<file path="src/rtl/tank_pkg.sv">
// Shared constants and types for the per-tank motion stage.
// Directions, command bit layout, default geometry, FSM encoding and the neighbour-cell helper.
package tank_pkg;

  localparam logic [1:0] DIR_UP    = 2'd0;
  localparam logic [1:0] DIR_DOWN  = 2'd1;
  localparam logic [1:0] DIR_LEFT  = 2'd2;
  localparam logic [1:0] DIR_RIGHT = 2'd3;

  localparam int CMD_GO = 2;

  localparam int CELL_PX_DEF  = 9;
  localparam int GRID_MAX_DEF = 12;

  typedef enum logic {
    ST_IDLE = 1'b0,
    ST_MOVE = 1'b1
  } state_t;

  typedef struct packed {
    logic signed [4:0] x;
    logic signed [4:0] y;
  } cell_s_t;

  // Signed 5-bit result so that 0-1 shows up as -1 rather than wrapping to 15.
  function automatic cell_s_t neighbour(input logic [3:0] cx, input logic [3:0] cy,
                                        input logic [1:0] dir);
    cell_s_t n;
    n.x = $signed({1'b0, cx});
    n.y = $signed({1'b0, cy});
    case (dir)
      DIR_UP:    n.y = n.y - 5'sd1;
      DIR_DOWN:  n.y = n.y + 5'sd1;
      DIR_LEFT:  n.x = n.x - 5'sd1;
      DIR_RIGHT: n.x = n.x + 5'sd1;
      default: ;
    endcase
    return n;
  endfunction

endpackage

</file>
<file path="src/rtl/tank_mover_tick_divider.sv">
// Prescaler: emits a one-cycle step strobe on every STEP_DIV-th tick.
// The strobe is combinational so a step lands on the same edge as the tick that completes the count.
module tick_divider #(
  parameter int STEP_DIV = 1
) (
  input  logic clk,
  input  logic resetn,
  input  logic i_clear,
  input  logic i_tick,
  output logic o_step
);

  localparam int CW = (STEP_DIV > 1) ? $clog2(STEP_DIV) : 1;
  localparam logic [CW-1:0] LAST = CW'(STEP_DIV - 1);

  logic [CW-1:0] r_cnt;
  logic          w_wrap;

  assign w_wrap = (r_cnt == LAST);
  assign o_step = i_tick && w_wrap && !i_clear;

  always_ff @(posedge clk or negedge resetn) begin
    if (!resetn) begin
      r_cnt <= '0;
    end else if (i_clear) begin
      r_cnt <= '0;
    end else if (i_tick) begin
      r_cnt <= w_wrap ? '0 : r_cnt + 1'b1;
    end
  end

endmodule

</file>
<file path="src/rtl/tank_mover.sv">
// Per-tank motion stage: accepts a one-cell move command and animates the tank pixel by pixel.
// Reports pixel position, facing, a busy flag and the source/target cells for collision checks.
module tank_mover
  import tank_pkg::*;
#(
  parameter int CELL_PX  = CELL_PX_DEF,
  parameter int GRID_MAX = GRID_MAX_DEF,
  parameter int INIT_GX  = 0,
  parameter int INIT_GY  = 0,
  parameter int INIT_DIR = 0,
  parameter int STEP_DIV = 1
) (
  input  logic       clk,
  input  logic       resetn,
  input  logic       tick,
  input  logic [2:0] cmd,
  input  logic       kill,
  output logic [7:0] pos_x,
  output logic [6:0] pos_y,
  output logic [1:0] facing,
  output logic       moving,
  output logic [3:0] cell_ax,
  output logic [3:0] cell_ay,
  output logic [3:0] cell_bx,
  output logic [3:0] cell_by
);

  localparam int SW = (CELL_PX > 1) ? $clog2(CELL_PX) : 1;
  localparam logic [SW-1:0]     STEP_LAST  = SW'(CELL_PX - 1);
  localparam logic [3:0]        INIT_CX    = 4'(INIT_GX);
  localparam logic [3:0]        INIT_CY    = 4'(INIT_GY);
  localparam logic [7:0]        INIT_PX    = 8'(INIT_GX * CELL_PX);
  localparam logic [6:0]        INIT_PY    = 7'(INIT_GY * CELL_PX);
  localparam logic [1:0]        INIT_FACE  = 2'(INIT_DIR);
  localparam logic signed [4:0] GRID_MAX_S = 5'(GRID_MAX);

  state_t        r_state;
  logic [7:0]    r_pos_x;
  logic [6:0]    r_pos_y;
  logic [1:0]    r_facing;
  logic          r_moving;
  logic [3:0]    r_cell_ax, r_cell_ay, r_cell_bx, r_cell_by;
  logic [SW-1:0] r_step;

  cell_s_t w_nb;
  logic    w_legal;
  logic    w_start;
  logic    w_step;

  assign w_nb    = neighbour(r_cell_ax, r_cell_ay, cmd[1:0]);
  assign w_legal = !w_nb.x[4] && !w_nb.y[4] && (w_nb.x <= GRID_MAX_S) && (w_nb.y <= GRID_MAX_S);
  assign w_start = (r_state == ST_IDLE) && cmd[CMD_GO] && !kill && w_legal;

  // Ticks only count while moving; the accepting cycle's tick is deliberately dropped.
  tick_divider #(
    .STEP_DIV(STEP_DIV)
  ) u_div (
    .clk    (clk),
    .resetn (resetn),
    .i_clear(kill || w_start),
    .i_tick (tick && (r_state == ST_MOVE)),
    .o_step (w_step)
  );

  always_ff @(posedge clk or negedge resetn) begin
    if (!resetn) begin
      r_state   <= ST_IDLE;
      r_pos_x   <= INIT_PX;
      r_pos_y   <= INIT_PY;
      r_facing  <= INIT_FACE;
      r_moving  <= 1'b0;
      r_cell_ax <= INIT_CX;
      r_cell_ay <= INIT_CY;
      r_cell_bx <= INIT_CX;
      r_cell_by <= INIT_CY;
      r_step    <= '0;
    end else if (kill) begin
      r_state   <= ST_IDLE;
      r_pos_x   <= INIT_PX;
      r_pos_y   <= INIT_PY;
      r_facing  <= INIT_FACE;
      r_moving  <= 1'b0;
      r_cell_ax <= INIT_CX;
      r_cell_ay <= INIT_CY;
      r_cell_bx <= INIT_CX;
      r_cell_by <= INIT_CY;
      r_step    <= '0;
    end else begin
      case (r_state)
        ST_IDLE: begin
          if (cmd[CMD_GO]) begin
            r_facing <= cmd[1:0];
            if (w_legal) begin
              r_cell_bx <= w_nb.x[3:0];
              r_cell_by <= w_nb.y[3:0];
              r_moving  <= 1'b1;
              r_step    <= '0;
              r_state   <= ST_MOVE;
            end
          end
        end
        ST_MOVE: begin
          if (w_step) begin
            case (r_facing)
              DIR_UP:    r_pos_y <= r_pos_y - 7'd1;
              DIR_DOWN:  r_pos_y <= r_pos_y + 7'd1;
              DIR_LEFT:  r_pos_x <= r_pos_x - 8'd1;
              DIR_RIGHT: r_pos_x <= r_pos_x + 8'd1;
              default: ;
            endcase
            if (r_step == STEP_LAST) begin
              r_cell_ax <= r_cell_bx;
              r_cell_ay <= r_cell_by;
              r_moving  <= 1'b0;
              r_step    <= '0;
              r_state   <= ST_IDLE;
            end else begin
              r_step <= r_step + 1'b1;
            end
          end
        end
        default: r_state <= ST_IDLE;
      endcase
    end
  end

  assign pos_x   = r_pos_x;
  assign pos_y   = r_pos_y;
  assign facing  = r_facing;
  assign moving  = r_moving;
  assign cell_ax = r_cell_ax;
  assign cell_ay = r_cell_ay;
  assign cell_bx = r_cell_bx;
  assign cell_by = r_cell_by;

endmodule

</file>
<file path="config.mk">
export PLATFORM = asap7
export DESIGN_NAME = tank_mover
export DESIGN_NICKNAME = d
export VERILOG_FILES = /design/src/rtl/tank_pkg.sv /design/src/rtl/tank_mover_tick_divider.sv /design/src/rtl/tank_mover.sv
export SDC_FILE = /design/constraint.sdc
export NUM_CORES = 1
export LEC_CHECK = 0
export ABC_AREA = 1
export BUFFER_PORTS_ARGS = -buffer_cell BUFx2_ASAP7_75t_R
export CELL_PAD_IN_SITES_DETAIL_PLACEMENT = 0
export CELL_PAD_IN_SITES_GLOBAL_PLACEMENT = 1
export CORE_MARGIN = 2
export CORE_UTILIZATION = 50
export CORNER = WC
export CTS_CLUSTER_SIZE = 10
export DETAILED_ROUTE_END_ITERATION = 10
export PLACE_DENSITY_LB_ADDON = 0.1
export SLEW_MARGIN = 10
export SYNTH_ARGS = -nofsm -noshare
export SYNTH_HDL_FRONTEND = slang
export SYNTH_SLANG_ARGS = --single-unit
</file>
<file path="constraint.sdc">
# times in ps, capacitances in fF
create_clock -name clk -period 1466 [get_ports clk]
set_input_delay 219.9 -clock clk [delete_from_list [all_inputs] [get_ports clk]]
set_output_delay 219.9 -clock clk [all_outputs]
set_load 1 [all_outputs]
</file>
* Word level (Yosys, flattened, before mapping)
Cells that the tools add are included.
** Cells by class
- $add $sub $neg :: 10
- Reduce and logical (&&, ||, !) cells :: 31
- Magnitude comparators :: 2
- Bitwise gates (word level) :: 2
- Multiplexer cells :: 50
- Equal/unequal tests :: 12
** Operator list (count)
- two-way mux 4 bit :: 21
- two-way mux 8 bit :: 3
- two-way mux 7 bit :: 3
- one-hot mux 5 bit (2 select lines) :: 2
- one-hot mux 8 bit (2 select lines) :: 1
- AND reduction 3 bit :: 5
- one-hot mux 7 bit (2 select lines) :: 1
- two-way mux 1 bit :: 13
- nonzero test 2 bit :: 6
- adder 4 x 1 -> 5 bit (second input constant) :: 2
- <= comparator 5 bit (second input constant) :: 2
- subtractor 4 x 1 -> 5 bit (second input constant) :: 2
- logical AND 1 bit :: 9
- adder 8 x 1 -> 8 bit (second input constant) :: 1
- equality test 2 bit (second input constant) :: 4
- one-hot mux 4 bit (2 select lines) :: 1
- subtractor 8 x 1 -> 8 bit (second input constant) :: 1
- adder 7 x 1 -> 7 bit (second input constant) :: 1
- subtractor 7 x 1 -> 7 bit (second input constant) :: 1
- two-way mux 2 bit :: 3
- != test 3 x 2 -> 1 bit (second input constant) :: 2
- != test 3 bit (second input constant) :: 2
- nonzero test 3 bit :: 2
- adder 4 x 1 -> 4 bit (second input constant) :: 1
- 11 further kinds :: 18
** Word-level totals
- Word-level logic and storage cells :: 118
- Input port bits :: 7
- Flip-flop bits (word level) :: 40
- Output and inout bits :: 34

* Longest topological paths before layout
Gate-level depths: netlist (run 1).
- Depth after elaboration :: 13
- Depth in mapped cells :: 13
- Mapped depth without buffers :: 13

* Cells and area by module
Synthesis (run 1) repeated with hierarchy kept, for this count alone.
** Unflattened totals
- Cell total of the unflattened synthesis :: 300
- Area, all modules :: 40.649 sq um
** Modules (own cells, without submodules)
- tank_mover :: cells each 298, area each 40.445 sq um, times used 1, seq. area each 14.784 sq um
- tick_divider :: cells each 2, area each 0.204 sq um, times used 1, seq. area each 0.000 sq um

* Worst setup path before layout (run 1)
Ideal clock, no wire load.
- Path kind :: input port to flip-flop
- Start :: input cmd[0]
- End :: register r_cell_bx[0], in the netlist cell_bx[0]
- Arrival :: 616.3 ps
- Slack :: 808.8 ps
- Stages on the path :: 13
- Setup time :: 40.9 ps
- Data required time :: 1425.1 ps
- Cell sequence :: BUFx12f -> INVx8 -> NOR2x2 -> FAx1 -> NOR2x1 -> AOI21x1 -> NOR2x1 -> AOI21x1 -> AOI21x1 -> NAND2x1 -> OR2x2 -> BUFx6f -> OAI22x1
** On the way
- Cells in the longest elaborated chain, start to end :: 8
- Elaborated cells between the ends (all ways) :: 19
- Classes of those cells :: 2 x order compare; 3 x eq/ne; 6 x mux; 8 x reduce/logical
** RTL lines
- start, declared :: line tank_mover.sv:16 : input logic [2:0] cmd,
- parallel branches: the longest is 8 deep, another holds <= comparator 5 bit
- end signal, assigned :: line tank_mover.sv:94 : r_cell_bx <= w_nb.x[3:0];
- end, declared :: line tank_mover.sv:42 : logic [3:0] r_cell_ax, r_cell_ay, r_cell_bx, r_cell_by;
Several ways; the timed one is not identified. The select of a mux whose other input is x is not followed.
A chain may end at the register's enable or synchronous reset.

* Final worst setup path (run 1)
- Start :: input cmd[1]
- End :: register r_cell_bx[1], in the netlist cell_bx[1]
Same word-level chain as after synthesis.

==> metrics.txt, run 1 <==
status=finished clean; starting density of the core=0.516; Int Pwr=27.1 uW; sequential element share of the synthesized area=0.355; sw frac=0.380; Detailed Routing Iterations Pass 1=2; first-pass GRT wire length=1.29 mm; share of cells above drive strength 1=0.266; Placement Rows=33; Pwr Density=939 nW/um2; CP arrival=742 ps; clk sinks=39; DRC=0; critical path data required time=1509 ps; worst slew pin tran=167 ps; ANT cells=0; final wirelength=775 um; Fin Setup TNS=0 ps; RSZ-0062 raised after global routing=false; vias in the first global route=2598; CTS tree=done; Clk pin slew, worst setup/hold paths=51 ps; Buffers on Ports=40; Die Span Y=13.1 um; final hold vios=0; Nets=391; initial DRC count=82; reg-to-reg slack, setup=856 ps; Worst Hold Class=reg2reg; maximum clock rate=1430 MHz; period utilization=0.477; # hold bufs at CTS=0; Root Driver=BUFx2; CP max FO=16; Clk pwr share=0.318; Syn Std Cell Area=41.7 um2; Final Setup Violations=0; synth warn=1; gr ovfl total=0; Setup Fix Bufs, Post-CTS=0; CTS buffer count=5; DR vias=2826; Register-to-Register Path Depth=13; post-synth top area share=0.355; routed len/inst=1.74 um; Comb pwr share=0.317; CP Launch Type=input port; ranking of synthesized cells by area=DFFASRHQNx1, OAI21x1, INVx1; Vias/cell=6.35; pin count of the biggest net entering global routing=24; CP Capture Type=flop; P&R area growth vs syn=13.7%; max-cap violations=0; number of I/O pins=41; Lkg Pwr=512 nW; clock latency at the later pin of the worst-skew pair=80 ps; Pwr Total=44.5 uW; ANT nets after route=0; fin. max-slew vios=0; post_cts resized=0; H-tree depth=2; Synth Register Bits=39; Max clock buf depth=2; Synth area leader=DFFASRHQNx1; Hold Path Cell Cnt=1; Core Footprint=80.8 um2; sequential power share=0.365; cells after synthesis=307; WS Path Type=in2reg; clock skew=8.75 ps; DPL Wire Length=615 um; min Tclk post-route=699 ps; Netlist cell types=34; die area=172 um2; Psw=16.9 uW; max_slew headroom=0.477; Worst VDD drop=424 uV; GPL Wtd Cong=0.523; Die X=13.1 um; Tot GR Track Use=0.0555; syn avg cell area=0.136 um2
per-stage QoR:
stage          cell area, um2  instances  setup WS, ps  hold slack (ps)  utilization
3_5_place_dp             46.7        437           681             82.5        0.578
2_1_floorplan            43.4        345           809             77.9            -
5_1_grt                  47.4        445           746             83.6        0.586
6_report                 47.4        445           767             80.3        0.586
4_1_cts                  47.4        445           768             81.3        0.586
3_3_place_gp             46.7        437           690             82.4        0.578
cell families after synthesis:
group	after synthesis	synth area share
AOI/OAI and AO/OA	88	0.245
DFF	39	0.355
and+or+nand+nor	77	0.194
adders and majority gates	7	0.0325
buffers and inverters	80	0.115
other	1	0.00105
xor gates and xnor gates	15	0.0580
registers in the layout (all words and copies together) (netlist names):
| register | flops |
|---|---|
| pos_y | 7 |
| facing | 2 |
| r_state | 1 |
| moving | 1 |
| pos_x | 8 |
| cell_ax | 4 |
| r_step | 4 |
| cell_bx | 4 |
| cell_ay | 4 |
| cell_by | 4 |
layer usage:
metal	wire, um	up-vias	part of all wire	track usage
M5	17	0	0.022	0.0129
M2	304	1591	0.39	0.126
M4	65	22	0.084	0.0200
M7	0	-	0	0
M6	0	0	0	0
M1	-	1079	-	-
M3	387	134	0.50	0.110
placed cells by master, fill, tap and decap left out, types with 8 or more instances in the layout:
cell type    netlist  final
BUFx2              9     48
NOR2x1            15     15
XOR2x2            14     14
AND3x1             9      9
AO22x1            13     13
OAI21x1           22     22
AOI21x1           13     13
OAI22x1           11     11
NAND2x1           15     15
DFFASRHQNx1       39     39
AND2x2             9      9
INVx1             54     54
AO21x1            19     19
TIEHIx1            1     39
NAND3x1            8      8
cell usage after synthesis, drive strengths merged:
cell,count
NAND2,22
OR2,3
OAI22,11
AOI211,1
AND2,10
OA21,4
NAND3,8
AO22,13
AO21,19
TIEHI,1
DFFASRHQN,39
AO32,5
BUF,15
FA,6
NOR3,3
INV,65
MAJ,1
OAI21,22
AOI21,13
OR3,5
AND3,10
NOR2,16
XOR2,15
area by class of cell:
| type | count | area, um2 |
|---|---|---|
| clock buffer | 8 | 0.714 |
| fill | 463 | 33.4 |
| inverter | 65 | 3.21 |
| multi-input combinational | 187 | 22.1 |
| sequential | 39 | 14.8 |
| tap | 66 | 1.92 |
| tie | 39 | 1.71 |
| timing repair buffer | 41 | 2.99 |
path summary, 6_finish.rpt:
kind | from | endpoint
worst max-delay path | cmd[1] | cell_bx[1]
max in group asynchronous | resetn | cell_bx[0]
worst max register to register | facing[0] | pos_y[6]
worst min register to register | cell_bx[2] | cell_bx[2]
worst min-delay path | cell_bx[2] | cell_bx[2]
min in group asynchronous | resetn | pos_x[5]
power groups by stage:
stage	Sequential, mW	Combinational, mW	Clock (mW)
floorplan	0.0167	0.0122	0
global placement	0.0168	0.0141	0
detailed placement	0.0168	0.0142	0
CTS	0.0163	0.0143	0.0142
global route	0.0163	0.0150	0.0152
finish	0.0163	0.0141	0.0142
worst max-delay path, cell delays in order:
cell and delay (ps):
BUFx2 86, NOR2x2 62, FAx1 120, NOR2x1 27
AOI21x1 24, NOR2x1 25, AOI21x1 19, AOI21x1 28
NAND2x1 26, OR2x2 68, OAI22x1 29
Power figures use the tool's default switching activity.
==> inputs of run 2 (changes only) <==
CORE_UTILIZATION = 47   (was 50)
clock period = 720 ps   (was 1466 ps; I/O delays follow)
==> run 2 against run 1 <==
Against the previous run:
- sequential share of layout area fell by 0.086 points
- wire length fell by 0.13%
- flip-flop and latch count did not move
- die area rose by 4.4%
- global-route usage fell by 0.14 points
- largest cell class unchanged
==> metrics.txt, run 2 (synthesized netlist as in run 1, its figures left out) <==
Vias/cell=6.15; Setup Fix Bufs, Post-CTS=0; reg-to-reg critical path startpoint=facing[0]; CTS tree=done; CP arrival=657 ps; gr ovfl total=0; period utilization=0.834; Register-to-Register Path Depth=13; crit path to=pos_y[6]; max-cap violations=0; clk sinks=39; Worst Hold Class=in2async; clock skew=10.1 ps; Buffers on Ports=40; DPL Wire Length=627 um; critical path data required time=777 ps; max_slew headroom=0.505; Top Layer Used=M5; M3 Routed Length=378 um; WS Path Type=reg2reg; worst reg2reg path endpoint=pos_y[6]; RSZ-0062 raised after global routing=false; GPL Wtd Cong=0.530; first-pass GRT wire length=1.28 mm; maximum clock rate=1670 MHz; clock latency at the later pin of the worst-skew pair=82 ps; vias in the first global route=2603; reg-to-reg slack, setup=120 ps; Worst Setup SP=facing[0]; most common cell after layout, fill and taps aside=INVx1; ANT nets after route=0; CP Launch Type=flop; min Tclk post-route=600 ps; final wirelength=774 um; CP Cell Sequence=INVx2 -> NAND2x2 -> FAx1 -> INVx1 -> FAx1 -> INVx1 -> FAx1 -> INVx1 -> NAND3x1 -> NAND2x1 -> MAJx2 -> XOR2x2 -> AO22x1; Worst VDD drop=752 uV; commonest non-fill, non-tap cells in the layout=INVx1, BUFx2, DFFASRHQNx1, TIEHIx1, OAI21x1; DR vias=2755; Max clock buf depth=2; Core Footprint=85.8 um2; die area=180 um2; Nets=392; Root Driver=BUFx2; initial DRC count=41; Pwr Total=89.9 uW; status=finished clean; pin count of the biggest net entering global routing=22; Crit-path slowest cell=DFFASRHQNx1; P&R area growth vs syn=14.0%; starting density of the core=0.486; routed len/inst=1.73 um; Detailed Routing Iterations Pass 1=3; Fin Setup TNS=0 ps; CP max FO=8; ANT cells=0; fin. max-slew vios=0; worst slew pin tran=158 ps; fin util=0.554; H-tree depth=2; number of I/O pins=41; CP peak stage delay=118 ps; Lkg Pwr=513 nW; Pwr Density=1890 nW/um2; CP Capture Type=flop; Die X=13.4 um; final hold vios=0; share of cells above drive strength 1=0.268; WL M4=57 um; Die Span Y=13.4 um; # hold bufs at CTS=0; post_cts resized=0; Tot GR Track Use=0.0541; Final Setup Violations=0; M2 WL=317 um; Largest register FFs=8; DRC=0; Clk pin slew, worst setup/hold paths=58 ps; Placement Rows=34; CTS buffer count=5
==> run 2: worst min-delay path by stage <==
stage	from	to	slack [ps]	depth (start not counted)
2_1_floorplan	cell_bx[2]	cell_bx[2]	78	1
3_3_place_gp	cell_bx[2]	cell_bx[2]	81	1
3_5_place_dp	cell_by[1]	cell_by[1]	82	1
4_1_cts	resetn	pos_x[5]	35	1
5_1_grt	resetn	pos_x[5]	32	1
6_report	resetn	pos_x[5]	33	1
==> run 2: where the power goes <==
| group | switching, mW | internal, mW |
|---|---|---|
| registers | 0.00149 | 0.0315 |
| clock network | 0.0164 | 0.0122 |
| logic | 0.0162 | 0.0115 |
| total | 0.0342 | 0.0552 |
==> run 2: metrics by stage <==
stage               std cells  setup slack, ps  instance area, um2  hold WS [ps]
detailed placement        440             96.6                46.8          82.1
global placement          440              104                46.8          81.2
global route              448             90.9                47.5          32.4
floorplan                 345              140                43.4          77.9
CTS                       448              115                47.5          34.5
finish                    448              120                47.5          32.6
==> run 2: layout make-up <==
cell class	count	area [um2]
clock buffer	8	0.714
multi-input combinational	187	22.1
inverter	65	3.21
fill	475	38.2
timing repair buffer	42	3.06
sequential	39	14.8
tie	39	1.71
tap	68	1.98
==> run 2: critical path, delay by kind of cell, from the launching register on <==
family          cells  cell delay, ps
fa+ha+maj           4             163
xor+xnor            1              47
compound gates      1              30
flops               1             118
simple gates        3              87
buf+inv             4             132
==> run 2: metal layers <==
metal / global-route usage / vias to the layer above
M7: 0 / -
M4: 0.0184 / 23
M2: 0.121 / 1548
M6: 0 / 0
M1: - / 1081
M5: 0.0137 / 0
M3: 0.110 / 103
==> inputs of run 3 (changes only) <==
CORE_UTILIZATION = 42   (was 47)
clock period = 500 ps   (was 720 ps; I/O delays follow)
==> run 3 against run 2 <==
Against the previous run:
- the run now ends with setup timing unresolved
- clock power grew 59%
- worst setup slack lost 160 ps
- flip-flop and latch count is the same
- die area grew 8.3%
- utilization shrank 2.1 points
- worst hold slack lost 6.9 ps
- first-iteration DRC count grew 46%
- wire length grew 2.5%
- largest power group unchanged
- register-to-register slack lost 160 ps
==> metrics.txt, run 3 (synthesized netlist as in run 1, its figures left out) <==
worst slew pin tran=238 ps; status=complete, but fails checks; number of I/O pins=41; WS Path Type=reg2reg; CTS buffer count=5; ANT nets after route=0; Tot GR Track Use=0.0505; initial DRC count=60; CP Capture Type=flop; min Tclk post-route=537 ps; period utilization=1.07; maximum clock rate=1860 MHz; DR vias=2905; DRC=0; Vias/cell=5.88; Min Hold Slack=25.8 ps; max_slew headroom=0.257; Placement Rows=36; vias in the first global route=2688; CTS tree=done; M2 WL=320 um; Max clock buf depth=2; Pwr Density=2720 nW/um2; first-pass GRT wire length=1.29 mm; Clk pin slew, worst setup/hold paths=59 ps; routed len/inst=1.61 um; # hold bufs at CTS=0; RSZ-0062 raised after global routing=true; Layout fillers=548; final hold vios=0; CP arrival=601 ps; H-tree depth=2; die area=195 um2; Largest register FFs=8; Top Layer Used=M5; starting density of the core=0.434; CP Launch Type=flop; P&R area growth vs syn=22.8%; Core Footprint=96.1 um2; gr ovfl total=0; Die Span Y=14.0 um; commonest non-fill, non-tap cells in the layout=BUFx2, INVx1, DFFASRHQNx1, TIEHIx1, OAI21x1; max-cap violations=0; Die X=14.0 um; WL M4=57 um; CP max FO=2; most common cell after layout, fill and taps aside=BUFx2; GPL Wtd Cong=0.523; Worst VDD drop=1030 uV; DPL Wire Length=639 um; fin. max-slew vios=0; pin count of the biggest net entering global routing=35; Root Driver=BUFx2; Worst Hold Class=in2reg; clock skew=10.7 ps; Buffers on Ports=40; Nets=434; clock latency at the later pin of the worst-skew pair=83 ps; Detailed Routing Iterations Pass 1=2; M3 Routed Length=390 um; Lkg Pwr=592 nW; critical path data required time=563 ps; ANT cells=0; setup ws final=-37.3 ps; share of cells above drive strength 1=0.346; Final Setup Violations=14; clk sinks=39; pre-CTS WS=-41.6 ps; final wirelength=793 um; failing checks=setup timing
-- run 3: cell count changes in the layout (fill, tap and decap cells not counted) --
cell    change
INVx3       +1
AO21x2      +1
BUFx6f      +3
BUFx2      +33
OR2x2       -1
AO21x1      -1
INVx2       +1
INVx1       -1
BUFx3       +4
BUFx8       +1
OR2x6       +1
-- run 3: critical path: stages (launching register included) --
cell and delay, ps:
DFFASRHQNx1 110, INVx2 26, NAND2x2 18, FAx1 31, INVx1 29, FAx1 36
INVx1 32, FAx1 38, INVx1 30, NAND3x1 33, NAND2x1 17, MAJx2 41
XOR2x2 47, AO22x1 31
-- run 3: path summary, 6_finish.rpt --
| path | startpoint | end | slack, ps | cells past startpoint |
|---|---|---|---|---|
| min | cmd[2] | facing[1] | 26 | 2 |
| max reg2reg | facing[0] | pos_y[6] | -37 | 13 |
| min in group asynchronous | resetn | pos_y[5] | 28 | 1 |
| max | facing[0] | pos_y[6] | -37 | 13 |
| max in group asynchronous | resetn | cell_ax[3] | 325 | 2 |
| min reg2reg | cell_bx[2] | cell_bx[2] | 80 | 1 |
-- run 3: where the power goes --
part           switching [mW]  leakage, nW  total, mW  internal, mW
combinational          0.0249          506     0.0462        0.0208
sequential            0.00199         72.3     0.0474        0.0453
clock                  0.0250         13.3     0.0455        0.0205
total                  0.0519          592      0.139        0.0866
-- run 3: per-layer routing --
layer / vias up / global-route usage
M5: 0 / 0.0145
M4: 26 / 0.0206
M1: 1165 / -
M3: 99 / 0.102
M7: - / 0
M2: 1615 / 0.109
M6: 0 / 0
-- run 3: repair_timing --
item / CTS / global route
setup buffers: 2 / 5
gates resized for setup: 2 / 4
endpoints found under the setup margin: 16 / 18
pin swaps: 5 / 8
-- run 3: area by class of cell --
cell class / count / area (um2) / share of cell area
multi-input combinational: 187 / 22.2 / 0.433
sequential: 39 / 14.8 / 0.289
timing repair buffer: 84 / 6.40 / 0.125
inverter: 65 / 3.22 / 0.0629
tap: 72 / 2.10 / 0.0410
tie: 39 / 1.71 / 0.0333
clock buffer: 7 / 0.744 / 0.0145
clock inverter: 1 / 0.0729 / 0.00142
-- run 3: through the flow --
stage	area [um2]	setup TNS, ps	power [mW]	instances	utilization
2_1_floorplan	43.4	-230	0.0838	345	-
3_3_place_gp	49.6	-450	0.0934	479	0.517
3_5_place_dp	49.6	-512	0.0936	479	0.517
4_1_cts	50.7	-235	0.140	489	0.528
5_1_grt	51.2	-510	0.145	494	0.533
6_report	51.2	-248	0.139	494	0.533
